Note: the PDK is modified. The flow below ran on IHP SG13G2 with a modified .lib file, in which the cells' delays, pin capacitances and power were randomly rescaled. The results are therefore not those of the original IHP SG13G2. The other PDK files (.lef, .gds, wire RC) are unchanged.

$ cat config.mk
export PLATFORM = ihp-sg13g2
export DESIGN_NAME = voxel_projector
export DESIGN_NICKNAME = d
export VERILOG_FILES = /design/src/rtl/voxel_projector.sv
export SDC_FILE = /design/constraint.sdc
export NUM_CORES = 2
export LEC_CHECK = 0
export ABC_AREA = 0
export CORE_MARGIN = 25
export CORE_UTILIZATION = 58
export CTS_BUF_LIST = sg13g2_buf_2 sg13g2_buf_4 sg13g2_buf_8
export CTS_CLUSTER_DIAMETER = 100
export DETAILED_ROUTE_END_ITERATION = 6
export DONT_BUFFER_PORTS = 1
export LIB_FILES = /design/modified/sg13g2_stdcell_typ_1p20V_25C.lib
export PLACE_DENSITY_LB_ADDON = 0.08
export SLEW_MARGIN = 20
export SYNTH_ARGS = -nofsm -noshare
export SYNTH_HDL_FRONTEND = slang
export SYNTH_SLANG_ARGS = --single-unit
$ cat constraint.sdc
create_clock -name clk -period 26.8 [get_ports clk]
set_input_delay 8.04 -clock clk [delete_from_list [all_inputs] [get_ports clk]]
set_output_delay 8.04 -clock clk [all_outputs]
set_load 0.01 [all_outputs]
$ cat src/rtl/voxel_projector.sv
// voxel_projector: orthographic 1-bit voxel renderer, front-most hit per pixel; optional depth shading via VOXEL_DEPTH_SHADE_EN.
module voxel_projector #(
  parameter int DIM_B = 3,
  parameter int STRIDE_B = 5,
  parameter int ADDR_W = 12,
  parameter int DATA_W = 8,
  parameter int FB_BASE = 0,
  parameter logic [DATA_W-1:0] FG_COLOR = 8'hFF,
  parameter logic [DATA_W-1:0] BG_COLOR = 8'h00,
  parameter int SHADE_STEP = 16
) (
  input  logic              clk,
  input  logic              reset,
  input  logic              start,
  input  logic [1:0]        view_axis,
  input  logic              vox_we,
  input  logic [DIM_B-1:0]  vox_wx,
  input  logic [DIM_B-1:0]  vox_wy,
  input  logic [DIM_B-1:0]  vox_wz,
  input  logic              vox_wd,
  output logic              busy,
  output logic              done,
  output logic              fb_valid,
  input  logic              fb_ready,
  output logic [ADDR_W-1:0] fb_addr,
  output logic [DATA_W-1:0] fb_data
);
  localparam int N = 1 << DIM_B;
  typedef enum logic [1:0] {IDLE, SCAN, EMIT, DONE} state_t;
  state_t state, state_n;
  logic [N*N*N-1:0] vox;
  logic [1:0] axis;
  logic [DIM_B-1:0] u, v, d, x, y, z;
  logic hit, last_d, last_px;
  logic [ADDR_W-1:0] addr;
  logic [DATA_W-1:0] hit_color;
  // (u,v,d) -> (x,y,z) for the latched axis
  always_comb begin
    x = axis == 2'd1 ? d : u;
    y = axis == 2'd2 ? d : v;
    z = axis == 2'd1 ? u : axis == 2'd2 ? v : d;
  end
  assign hit = vox[{z, y, x}];
  assign last_d = &d;
  assign last_px = &u && &v;
  assign addr = ADDR_W'(FB_BASE + (int'(v) << STRIDE_B) + int'(u));
`ifdef VOXEL_DEPTH_SHADE_EN
  localparam int SW = DATA_W + DIM_B;
  logic [SW-1:0] shade;
  assign shade = SW'(d) * SW'(SHADE_STEP);
  assign hit_color = shade > SW'(FG_COLOR) ? '0 : DATA_W'(SW'(FG_COLOR) - shade);
`else
  assign hit_color = FG_COLOR;
`endif
  assign busy = state != IDLE;
  assign done = state == DONE;
  assign fb_valid = state == EMIT;
  always_ff @(posedge clk or posedge reset)
    if (reset) state <= IDLE;
    else state <= state_n;
  always_comb begin
    state_n = state;
    case (state)
      IDLE: state_n = start ? SCAN : IDLE;
      SCAN: state_n = hit || last_d ? EMIT : SCAN;
      EMIT: state_n = !fb_ready ? EMIT : last_px ? DONE : SCAN;
      default: state_n = IDLE;
    endcase
  end
  always_ff @(posedge clk or posedge reset)
    if (reset) vox <= '0;
    else if (vox_we && state == IDLE) vox[{vox_wz, vox_wy, vox_wx}] <= vox_wd;
  always_ff @(posedge clk or posedge reset)
    if (reset) begin
      axis <= '0;
      u <= '0;
      v <= '0;
      d <= '0;
      fb_addr <= '0;
      fb_data <= '0;
    end else begin
      case (state)
        IDLE: if (start) begin
          axis <= view_axis == 2'd3 ? 2'd0 : view_axis;
          u <= '0;
          v <= '0;
          d <= '0;
        end
        SCAN: if (hit || last_d) begin
          fb_data <= hit ? hit_color : BG_COLOR;
          fb_addr <= addr;
        end else d <= d + 1'b1;
        EMIT: if (fb_ready) begin
          d <= '0;
          u <= u + 1'b1;
          if (&u) v <= v + 1'b1;
        end
        default: ;
      endcase
    end
endmodule

$ cat ihp-sg13g2_excerpts/config.mk
# Some lines of ihp-sg13g2/config.mk
# The design's config.mk overrides what is set with ?=.
export DONT_USE_CELLS += \
sg13g2_lgcp_1 \
sg13g2_sighold \
sg13g2_slgcp_1 \
sg13g2_dfrbp_2
export IO_PLACER_V ?= Metal2
export IO_PLACER_H ?= Metal3
export MIN_ROUTING_LAYER    ?= Metal2
export MAX_ROUTING_LAYER    ?= Metal5
$ cat ihp-sg13g2_excerpts/tech.lef
# Some lines of ihp-sg13g2/lef/sg13g2_tech.lef
LAYER Metal2
  TYPE ROUTING ;
  DIRECTION VERTICAL ;
  PITCH 0.48 ;
  WIDTH 0.20 ;
END Metal2
LAYER Metal3
  TYPE ROUTING ;
  DIRECTION HORIZONTAL ;
  PITCH 0.42 ;
  WIDTH 0.20 ;
END Metal3
LAYER Metal4
  TYPE ROUTING ;
  DIRECTION VERTICAL ;
  PITCH 0.48 ;
  WIDTH 0.20 ;
END Metal4
LAYER Metal5
  TYPE ROUTING ;
  DIRECTION HORIZONTAL ;
  PITCH 0.42 ;
  WIDTH 0.20 ;
END Metal5
# Some lines of ihp-sg13g2/lef/sg13g2_stdcell.lef
SITE CoreSite
  CLASS CORE ;
  SIZE 0.48 BY 3.78 ;
END CoreSite
$ cat ihp-sg13g2_excerpts/setRC.tcl
# Some lines of ihp-sg13g2/setRC.tcl
# kohm/um and pF/um, for estimates until the routed wires are extracted.
set_layer_rc -layer Metal2 -resistance 2.53519E-03 -capacitance 1.69121E-04
set_layer_rc -layer Metal3 -resistance 1.54329E-03 -capacitance 1.82832E-04
set_layer_rc -layer Metal4 -resistance 6.31424E-04 -capacitance 1.66454E-04
set_layer_rc -layer Metal5 -resistance 6.84051E-04 -capacitance 8.57431E-05
set_wire_rc -signal -resistance 2.07259E-03 -capacitance 1.73072E-04
set_wire_rc -clock -resistance 2.48603E-03 -capacitance 1.44812E-04
$ cat ihp-sg13g2_excerpts/modified/cells.lib
/* modified .lib (not the original values) */
/* Excerpt of the modified library that the flow read. Cells: for some kinds of gate, the type with
   the most instances after synthesis. Some cells of the worst setup path after synthesis are
   included. Delay tables are given for some arcs of that path, cut to the rows and columns near its
   slews and loads. Of an arc's conditions, only those that set its delay on the path are kept.
   Further tables are examples, with their first few index points only. Everything else is left out.
   */
/* /design/modified/sg13g2_stdcell_typ_1p20V_25C.lib (modified) */
library (sg13g2_stdcell_typ_1p20V_25C) {
  delay_model : table_lookup;
  capacitive_load_unit (1,pf);
  leakage_power_unit : "1pW";
  time_unit : "1ns";
  voltage_unit : "1V";
  nom_voltage : 1.2;
  power_lut_template (POWER_7x7ds1) {
    variable_1 : input_transition_time;
    variable_2 : total_output_net_capacitance;
  }
  lu_table_template (TIMING_DELAY_7x7ds1) {
    variable_1 : input_net_transition;
    variable_2 : total_output_net_capacitance;
  }
  power_lut_template (passive_POWER_7x1ds1) {
    variable_1 : input_transition_time;
  }
  cell (sg13g2_a22oi_1) {
    area : 10.8486;
    cell_leakage_power : 137.476;
    pin (Y) {
      direction : "output";
      function : "!((A1*A2)+(B1*B2))";
      max_capacitance : 0.3;
      timing () {
        related_pin : "A1";
        timing_sense : negative_unate;
        timing_type : combinational;
        cell_rise (TIMING_DELAY_7x7ds1) {
          index_1 ("0.0186, 0.0966, 0.174");
          index_2 ("0.001, 0.0234");
          values ( \
            "0.0578606, 0.198539", \
            "0.08777, 0.234176", \
            "0.105556, 0.26384" \
          );
        }
      }
    }
    pin (A1) {
      direction : "input";
      capacitance : 0.0033519;
    }
    pin (A2) {
      direction : "input";
      capacitance : 0.00334335;
    }
    pin (B1) {
      direction : "input";
      capacitance : 0.0032809;
    }
    pin (B2) {
      direction : "input";
      capacitance : 0.00325662;
    }
  }
  cell (sg13g2_and2_1) {
    area : 9.072;
    cell_leakage_power : 133.482;
    pin (X) {
      direction : "output";
      function : "(A*B)";
      max_capacitance : 0.3;
      timing () {
        related_pin : "A";
        timing_sense : positive_unate;
        timing_type : combinational;
        cell_rise (TIMING_DELAY_7x7ds1) {
          index_1 ("0.0186, 0.0966, 0.174");
          index_2 ("0.001, 0.0234, 0.039");
          values ( \
            "0.0709383, 0.144538, 0.1913", \
            "0.105381, 0.180022, 0.226703", \
            "0.127984, 0.203509, 0.250431" \
          );
        }
      }
    }
    pin (A) {
      direction : "input";
      capacitance : 0.00216118;
    }
    pin (B) {
      direction : "input";
      capacitance : 0.0021557;
    }
  }
  cell (sg13g2_buf_1) {
    area : 7.2576;
    cell_leakage_power : 84.9441;
    pin (X) {
      direction : "output";
      function : "A";
      max_capacitance : 0.3;
      timing () {
        related_pin : "A";
        timing_sense : positive_unate;
        timing_type : combinational;
        cell_fall (TIMING_DELAY_7x7ds1) {
          index_1 ("0.0186, 0.0966, 0.174");
          index_2 ("0.0234, 0.039");
          values ( \
            "0.103575, 0.137063", \
            "0.136451, 0.170002", \
            "0.156925, 0.190581" \
          );
        }
      }
    }
    pin (A) {
      direction : "input";
      capacitance : 0.00210495;
    }
  }
  cell (sg13g2_dfrbpq_1) {
    area : 48.9888;
    cell_leakage_power : 393.097;
    pin (Q) {
      direction : "output";
      function : "IQ";
      max_capacitance : 0.3;
      timing () {
        related_pin : "CLK";
        timing_sense : non_unate;
        timing_type : rising_edge;
        cell_rise (TIMING_DELAY_7x7ds1) {
          index_1 ("0.0186, 0.0966, 0.174");
          index_2 ("0.001, 0.0234, 0.039");
          values ( \
            "0.161001, 0.228203, 0.272818", \
            "0.199699, 0.267493, 0.312228", \
            "0.226139, 0.293807, 0.338531" \
          );
        }
      }
    }
    pin (CLK) {
      direction : "input";
      capacitance : 0.00224344;
      internal_power () {
        rise_power (passive_POWER_7x1ds1) {
          index_1 ("0.0186, 0.0966, 0.174");
          values ( \
            "0.00938978, 0.00906142, 0.00908386" \
          );
        }
      }
    }
    pin (D) {
      direction : "input";
      capacitance : 0.00114989;
    }
    pin (RESET_B) {
      direction : "input";
      capacitance : 0.00412019;
    }
    ff (IQ,IQN) {
      clear : "RESET_B'";
      clocked_on : "CLK";
      next_state : "D";
    }
  }
  cell (sg13g2_inv_1) {
    area : 5.4432;
    cell_leakage_power : 37.8019;
    pin (Y) {
      direction : "output";
      function : "!(A)";
      max_capacitance : 0.3;
      timing () {
        related_pin : "A";
        timing_sense : negative_unate;
        timing_type : combinational;
        cell_rise (TIMING_DELAY_7x7ds1) {
          index_1 ("0.0186, 0.0966");
          index_2 ("0.001, 0.0234");
          values ( \
            "0.0197421, 0.081501", \
            "0.0382401, 0.122284" \
          );
        }
      }
    }
    pin (A) {
      direction : "input";
      capacitance : 0.00260938;
    }
  }
  cell (sg13g2_mux2_1) {
    area : 18.144;
    cell_leakage_power : 145.34;
    pin (X) {
      direction : "output";
      function : "(!S*A0)+(S*A1)";
      max_capacitance : 0.3;
      timing () {
        related_pin : "S";
        timing_sense : negative_unate;
        timing_type : combinational;
        when : "(A0 * !A1)";
        cell_fall (TIMING_DELAY_7x7ds1) {
          index_1 ("0.0186, 0.0966");
          index_2 ("0.001, 0.0234, 0.039");
          values ( \
            "0.196822, 0.290651, 0.341952", \
            "0.244229, 0.337956, 0.389429" \
          );
        }
      }
      internal_power () {
        related_pin : "S";
        rise_power (POWER_7x7ds1) {
          index_1 ("0.0186, 0.0966");
          index_2 ("0.001, 0.0234");
          values ( \
            "0.00698911, 0.00728217", \
            "0.00691878, 0.00719698" \
          );
        }
      }
    }
    pin (A0) {
      direction : "input";
      capacitance : 0.00236347;
    }
    pin (A1) {
      direction : "input";
      capacitance : 0.00245192;
    }
    pin (S) {
      direction : "input";
      capacitance : 0.00429276;
    }
  }
  cell (sg13g2_nand2_1) {
    area : 7.2576;
    cell_leakage_power : 46.31;
    pin (Y) {
      direction : "output";
      function : "!(A*B)";
      max_capacitance : 0.3;
      timing () {
        related_pin : "B";
        timing_sense : negative_unate;
        timing_type : combinational;
        cell_fall (TIMING_DELAY_7x7ds1) {
          index_1 ("0.0186, 0.0966, 0.174, 0.3294");
          index_2 ("0.001, 0.0234, 0.039");
          values ( \
            "0.0445273, 0.162782, 0.243661", \
            "0.0758119, 0.209626, 0.291501", \
            "0.0939434, 0.249376, 0.335283", \
            "0.117263, 0.314434, 0.411091" \
          );
        }
      }
    }
    pin (A) {
      direction : "input";
      capacitance : 0.00242418;
    }
    pin (B) {
      direction : "input";
      capacitance : 0.00250162;
    }
  }
  cell (sg13g2_nor2_1) {
    area : 7.2576;
    cell_leakage_power : 76.2896;
    pin (Y) {
      direction : "output";
      function : "!(A+B)";
      max_capacitance : 0.3;
      timing () {
        related_pin : "A";
        timing_sense : negative_unate;
        timing_type : combinational;
        cell_rise (TIMING_DELAY_7x7ds1) {
          index_1 ("0.0966, 0.174");
          index_2 ("0.001, 0.0234");
          values ( \
            "0.086606, 0.269333", \
            "0.103578, 0.305179" \
          );
        }
      }
      internal_power () {
        related_pin : "B";
        rise_power (POWER_7x7ds1) {
          index_1 ("0.0186, 0.0966");
          index_2 ("0.001, 0.0234");
          values ( \
            "0.00176056, 0.00208986", \
            "0.00169482, 0.00189022" \
          );
        }
      }
    }
    pin (A) {
      direction : "input";
      capacitance : 0.00346638;
    }
    pin (B) {
      direction : "input";
      capacitance : 0.00332773;
    }
  }
  cell (sg13g2_o21ai_1) {
    area : 9.072;
    cell_leakage_power : 97.5128;
    pin (Y) {
      direction : "output";
      function : "!((A1+A2)*B1)";
      max_capacitance : 0.3;
      timing () {
        related_pin : "A1";
        timing_sense : negative_unate;
        timing_type : combinational;
        cell_rise (TIMING_DELAY_7x7ds1) {
          index_1 ("0.0186, 0.0966, 0.174");
          index_2 ("0.001, 0.0234");
          values ( \
            "0.0835519, 0.279534", \
            "0.119185, 0.32004", \
            "0.142355, 0.354706" \
          );
        }
      }
    }
    pin (A1) {
      direction : "input";
      capacitance : 0.00364127;
    }
    pin (A2) {
      direction : "input";
      capacitance : 0.00360785;
    }
    pin (B1) {
      direction : "input";
      capacitance : 0.0034664;
    }
  }
  cell (sg13g2_or2_1) {
    area : 9.072;
    cell_leakage_power : 58.5964;
    pin (X) {
      direction : "output";
      function : "(A+B)";
      max_capacitance : 0.3;
      timing () {
        related_pin : "A";
        timing_sense : positive_unate;
        timing_type : combinational;
        cell_rise (TIMING_DELAY_7x7ds1) {
          index_1 ("0.0186, 0.0966");
          index_2 ("0.001, 0.0234");
          values ( \
            "0.060876, 0.132128", \
            "0.101013, 0.17283" \
          );
        }
      }
    }
    pin (A) {
      direction : "input";
      capacitance : 0.00288844;
    }
    pin (B) {
      direction : "input";
      capacitance : 0.00268763;
    }
  }
  cell (sg13g2_tielo) {
    area : 7.2576;
    cell_leakage_power : 57.848;
    pin (L_LO) {
      direction : "output";
      function : "0";
    }
  }
  cell (sg13g2_xnor2_1) {
    area : 14.5152;
    cell_leakage_power : 171.395;
    pin (Y) {
      direction : "output";
      function : "!(A^B)";
      max_capacitance : 0.3;
      timing () {
        related_pin : "A";
        timing_sense : non_unate;
        timing_type : combinational;
        cell_rise (TIMING_DELAY_7x7ds1) {
          index_1 ("0.0186, 0.0966, 0.174");
          index_2 ("0.001, 0.0234");
          values ( \
            "0.0854019, 0.292672", \
            "0.128642, 0.343175", \
            "0.155504, 0.386796" \
          );
        }
      }
    }
    pin (A) {
      direction : "input";
      capacitance : 0.00680237;
    }
    pin (B) {
      direction : "input";
      capacitance : 0.00615686;
    }
  }
}
(results with the modified .lib)
[Word level (Yosys, flattened, before mapping)]
Cells that the tools add are included.
Storage, ports and cells
  flip-flop bits (word level): 545
  logic and storage cells: 66
Cells by class
  $add $sub $neg: 4
  magnitude comparators: 3
  equality and inequality tests: 10
  mux-type cells: 25
  reduce and logical (&&, ||, !) cells: 16
Operator list (count)
  bitwise mux 512 bit: 1
  2-to-1 mux 3 bit: 10
  < comparator 9 x 10 -> 1 bit (second input constant): 2
  one-hot mux 3 bit (2 select lines): 2
  AND reduction 3 bit: 4
  adder 3 x 1 -> 3 bit (second input constant): 3
  adder 8 x 3 -> 9 bit: 1
  binary-select mux 1 bit (select 9 bit): 1
  demux 1 bit (select 9 bit): 1
  greater-or-equal comparator 9 x 1 -> 1 bit (second input constant): 1
  one-hot mux 3 bit (3 select lines): 1
  equality test 2 bit (second input constant): 4
  2-to-1 mux 2 bit: 4
  2-to-1 mux 8 bit: 1
  AND reduction 4 bit: 2
  one-hot mux 2 bit (3 select lines): 1
  equality test 2 x 1 -> 1 bit (second input constant): 2
  inequality test 2 x 1 -> 1 bit (second input constant): 2
  inequality test 2 bit (second input constant): 2
  AND reduction 2 bit: 2
  nonzero test 2 bit: 2
  logical AND 1 bit: 3
  2-to-1 mux 1 bit: 3
  nonzero test 3 bit: 1
  other kinds (2): 2

[Depth between registers and ports, before layout]
  word-level depth: 8
  gate-level depth with buffers: 19
  depth with buffers taken out: 11

[Worst setup path after synthesis]
OpenSTA, ideal clock, no wires.
  path type: input to register
  from: in vox_wz[1]
  to: reg vox[165]
  data arrival time: 9.223 ns
  data required time: 26.670 ns
  slack: 17.447 ns
  cell stages on the path: 7
  buffers on the path: 2
  cells stage by stage: buf_1 -> nor2b_1 -> nor2b_1 -> nand2_1 -> buf_1 -> nor2_1 -> mux2_1
On the way
  word-level cells in the longest chain between the ends: 5
  elaborated cells on any way between the ends: 6
  those cells by class: order compare (2); mux (3); reduce/logical (1)
RTL lines
  start, declared: line 19  | input logic [DIM_B-1:0] vox_wz,
  < comparator 9 x 10 -> 1 bit (not written as such) or greater-or-equal comparator 9 x 1 -> 1 bit (tied branches): line 72  | else if (vox_we && state == IDLE) vox[{vox_wz, vox_wy, vox_wx}] <= vox_wd;
  logical AND 1 bit (not written as such): line 72
  2-to-1 mux 1 bit (not written as such): line 72
  demux 1 bit (select 9 bit) (*): line 72
  bitwise mux 512 bit (*): line 72
  end signal, assigned by index: line 72
  end, declared: line 31  | logic [N*N*N-1:0] vox;
Every way passes the cells marked *; elsewhere a longest branch is shown, timed or not.
A chain may end at the register's enable or synchronous reset.

[Cells and area after synthesis, for the excerpt's cell types]
Cells by type
  mux2_1: count 604, area of all instances 10959.0 µm²
  dfrbpq_1: count 532, area of all instances 26062.0 µm²
  nor2_1: count 511, area of all instances 3708.6 µm²
  nand2_1: count 245, area of all instances 1778.1 µm²
  buf_1: count 217, area of all instances 1574.9 µm²
  o21ai_1: count 53, area of all instances 480.8 µm²
  a22oi_1: count 30, area of all instances 325.5 µm²
  inv_1: count 22, area of all instances 119.8 µm²
  and2_1: count 21, area of all instances 190.5 µm²
  or2_1: count 9, area of all instances 81.6 µm²
  xnor2_1: count 3, area of all instances 43.5 µm²
  tielo: count 1, area of all instances 7.3 µm²
  types not in the excerpt (24): count 351, area of all instances 6217.9 µm²
  total: count 2599, area of all instances 51549.6 µm²

[Cell delays on the worst setup path before layout]
OpenSTA, ideal clock, no wires.
Start of the path
  path type: input to register
  arrival at the input port: 8.0400 ns
Arcs
  buf_1: arc A to X, transitions rise to rise, input slew 0.0000 ns, fanout 7, output load 0.0199 pF, arc delay 0.0932 ns
  nor2b_1: arc B_N to Y, transitions rise to rise, input slew 0.0860 ns, fanout 4, output load 0.0101 pF, arc delay 0.2034 ns
  nor2b_1: arc B_N to Y, transitions rise to rise, input slew 0.1410 ns, fanout 4, output load 0.0100 pF, arc delay 0.2252 ns
  nand2_1: arc B to Y, transitions rise to fall, input slew 0.1439 ns, fanout 3, output load 0.0091 pF, arc delay 0.1399 ns
  buf_1: arc A to X, transitions fall to fall, input slew 0.0966 ns, fanout 10, output load 0.0350 pF, arc delay 0.1614 ns
  nor2_1: arc A to Y, transitions fall to rise, input slew 0.1102 ns, fanout 1, output load 0.0043 pF, arc delay 0.1173 ns
  mux2_1: arc S to X, transitions rise to fall, input slew 0.0933 ns, fanout 1, output load 0.0012 pF, arc delay 0.2429 ns
At the end point
  data arrival time: 9.2231 ns
  data required time: 26.6696 ns
  slack: 17.4465 ns

(results with the modified .lib)
==> impl_results.md <==
- Worst Reg2Reg Path Length in Cells: 14
- Clock Tree Root: buf_8
- Setup crit start: reset
- Setup WS pre-CTS: approximately 17 ns
- FF+latch count, synth: approximately 530
- Synth Warn #: 1
- First-pass GRT wire length: roughly 160000 µm
- Crit path kind: primary input to async pin
- Max FO, Critical Path: 8
- Clock Path Buffers: 3
- Worst Path Buf+Inv: 10
- DIE WIDTH: 348 µm
- Multi-input gate area: approximately 23000 µm²
- DRT Pass-1 Iters: 4
- Worst VDD drop: slightly below 0.8 mV
- Max-slew violations: 0
- Post-CTS Setup Bufs: 0
- Worst EP arrival: between 10 and 15 ns
- Worst hold path type: flip-flop to flip-flop
- WL/cell: 41.0 µm
- Die area: ~120000 µm²
- Initial antenna violation count: 0
- Clk_skew: roughly 0.009 ns
- Final setup vio count: 0
- Hold path cells: 2
- RSZ-0062 raised after global routing: no
- Seq pwr share: 0.523
- Avg Vias per Cell: approximately 7.3
- Crit. path cell count: 10
- Post-route total power: 1830 µW
- Max transition margin: 0.465
- Most frequent cells in the layout: mux2_1, dfrbpq_1, nor2_1
- Final non-filler cell total: 2683
- CP required: ~27 ns
- Hpwl dp: 79900 µm
- # diodes: 0
- Switching portion of total power: 0.246
- P_sw: between 400 and 500 µW
- Design Area, Final: approximately 53000 µm²
- Routed WL: 110000 µm
- CORE AREA: between 80000 and 90000 µm²
- R2R setup slack: between 20 and 25 ns
- Total negative slack: 0 ns
- Mean post-synth cell area: ~20 µm²
- Crit path largest cell delay: ~0.23 ns
- Family with the most delay on the worst path: buffers and inverters
- Cells after Synth: roughly 2.6k
- # resized after CTS: 0
- Logic gate share of total power: 0.231
- Slowest stage cell, crit path: buf_1
- Max Fclk: roughly 100 MHz
- Internal Power: 1380 µW
- First DRT Iteration DRCs: 1371
- Layout cell share with drive strength beyond 1: 0.0399
- Die height: between 300 and 400 µm
- Number of distinct library cells after synthesis: 36
- Worst Max-Slew Pin Slew: roughly 1.3 ns
- Final period util: 0.369
- Violated checks: fanout limit
- Lkg Pwr: 2.29 µW
- Final Hold Fails: 0
- Port bufs: 0
- Reg area: ~26000 µm²
- Worst-Skew Late Latency: around 0.35 ns
- Placed cell areas: 50800 µm²
- Setup crit end: vox[368]$_DFFE_PP0P_
- DRT antenna net count: 0
- Critical path, cell by cell: inv_1 -> buf_1 -> buf_1 -> buf_1 -> buf_1 -> buf_1 -> buf_1 -> buf_1 -> buf_1 -> buf_1
- R2R Path End: fb_addr[5]$_DFFE_PP0P_
- DP Cell Count: around 2.6k
- Fillers: approximately 4.3k
- Worst-path clk slew: approximately 0.030 ns
- Initial Util: 0.588
- Commonest non-fill, non-tap cell in the layout: mux2_1
- Crit path time final: between 9 and 10 ns
- Critical R2R Launch: axis[1]$_DFFE_PP0P_
- Residual DRC: 0
- CTS Buf Count: between 80 and 90
- Synth-to-layout area growth: 3.00%
- Max Cap Viol: 0
- Synthesized area: roughly 52000 µm²
- Largest net degree at the start of global routing: 513
- Post-CTS Hold Buffers: 0
- Cell mode on critical path: buf_1
- Rows: between 70 and 80
- Vias in the first global route: between 20k and 25k
- Setup slack after layout: around 17 ns
- Max-fanout violation count: 1
- IO Count: 40
- Htree depth: 4
- CTS Sinks: 532
- Seq/Total Area, Yosys: 0.506
- Tap Count: 0
- Overall Global Routing Usage: 0.117
- Crit end category: async pin
- Clock power share: 0.246
- CTS tree: done
- Pwr Density: ~34 nW/µm²
- Via count: ~19k
- Setup crit start kind: primary input
- Outcome: complete, but fails checks
- GPL Wtd Cong: roughly 0.49
- Grt ovf: 0
- Final nets: between 2k and 3k
[synth_stat cells, drive strengths merged]
library cell    n  area (µm²)
or2             9        81.6
nand3b          2        25.4
nor4           14         152
or4             8         116
nand2         247        1800
dfrbpq        532       26100
nor3           20         189
or3             2        25.4
a21o            9         114
nor2          515        3750
a22oi          30         325
nand2b         22         205
nand3          37         336
nand4          16         174
and2           21         191
inv            23         127
and4            4        58.1
tielo           1        7.26
nor2b          15         136
mux2          604       11000
a221oi         28         406
xnor2           3        43.5
and3            5        63.5
buf           286        2730
a21oi          19         172
o21ai          53         481
mux4           74        2820
[layout make-up]
class / instances / area share
flip-flops and latches: 532 / 0.491
inverters: 23 / 0.00239
clock inverters: 1 / 0.000205
repair buffers: 267 / 0.0365
clock buffers: 97 / 0.0431
multi-input cells: 1757 / 0.426
tie cells: 6 / 0.000820
[cells by family after synthesis]
| family | count (synthesis) | share of synthesized area |
|---|---|---|
| AND/OR/NAND/NOR | 937 | 0.142 |
| multiplexers | 678 | 0.267 |
| flip-flops | 532 | 0.506 |
| buffers and inverters | 309 | 0.0554 |
| AO/OA/AOI/OAI | 139 | 0.0291 |
| XOR/XNOR | 3 | 0.000845 |
| other | 1 | 0.000141 |
[how the worst min path moves through the flow]
stage,slack (ns),end,startpoint
after floorplan,0.30,vox[196]$_DFFE_PP0P_,vox[196]$_DFFE_PP0P_
after global placement,0.31,vox[196]$_DFFE_PP0P_,vox[196]$_DFFE_PP0P_
after detailed placement,0.32,vox[196]$_DFFE_PP0P_,vox[196]$_DFFE_PP0P_
after CTS,0.33,vox[196]$_DFFE_PP0P_,vox[196]$_DFFE_PP0P_
after global routing,0.34,vox[196]$_DFFE_PP0P_,vox[196]$_DFFE_PP0P_
final,0.33,vox[196]$_DFFE_PP0P_,vox[196]$_DFFE_PP0P_
[power by group through the flow]
stage / clock network, µW / logic (µW) / registers (µW)
after floorplan: 0 / 337 / 979
after global placement: 0 / 415 / 964
after detailed placement: 0 / 417 / 965
after CTS: 448 / 418 / 956
after global routing: 478 / 448 / 958
final: 449 / 422 / 956
[registers in the layout, indices dropped and copies added, names as in the netlist]
register / flops
axis: 2
d: 3
fb_addr: 6
fb_data: 1
state: 2
u: 3
v: 3
vox: 512
[routing by layer]
layer / share of wire / wire length [µm] / GRT usage / up-vias
Metal1: - / - / - / 9522
Metal2: 0.49 / 53500 / 0.270 / 9468
Metal3: 0.47 / 51800 / 0.199 / 481
Metal4: 0.040 / 4440 / 0.00552 / 21
Metal5: 0.0026 / 284 / 0.000898 / -
[worst reg2reg max path, stage delays in order (launching register included)]
cell and delay, ns:
dfrbpq_1 0.22, nand2b_2 0.25, mux2_1 0.73, buf_1 0.35, buf_1 0.25, buf_1 0.24, mux2_1 0.24, nor2_1 0.06
nor4_1 0.75, a221oi_1 0.29, a221oi_1 0.23, a221oi_1 0.14, a221oi_1 0.60, o21ai_1 0.53, mux2_1 0.31
[per-stage QoR]
| step | hold slack, ns | utilization |
|---|---|---|
| 6_report | 0.335 | 0.605 |
| 5_1_grt | 0.342 | 0.605 |
| 4_1_cts | 0.332 | 0.605 |
| 3_5_place_dp | 0.320 | 0.579 |
| 3_3_place_gp | 0.313 | 0.579 |
| 2_1_floorplan | 0.296 | - |
Note: power is estimated with default switching activity, not from simulation.
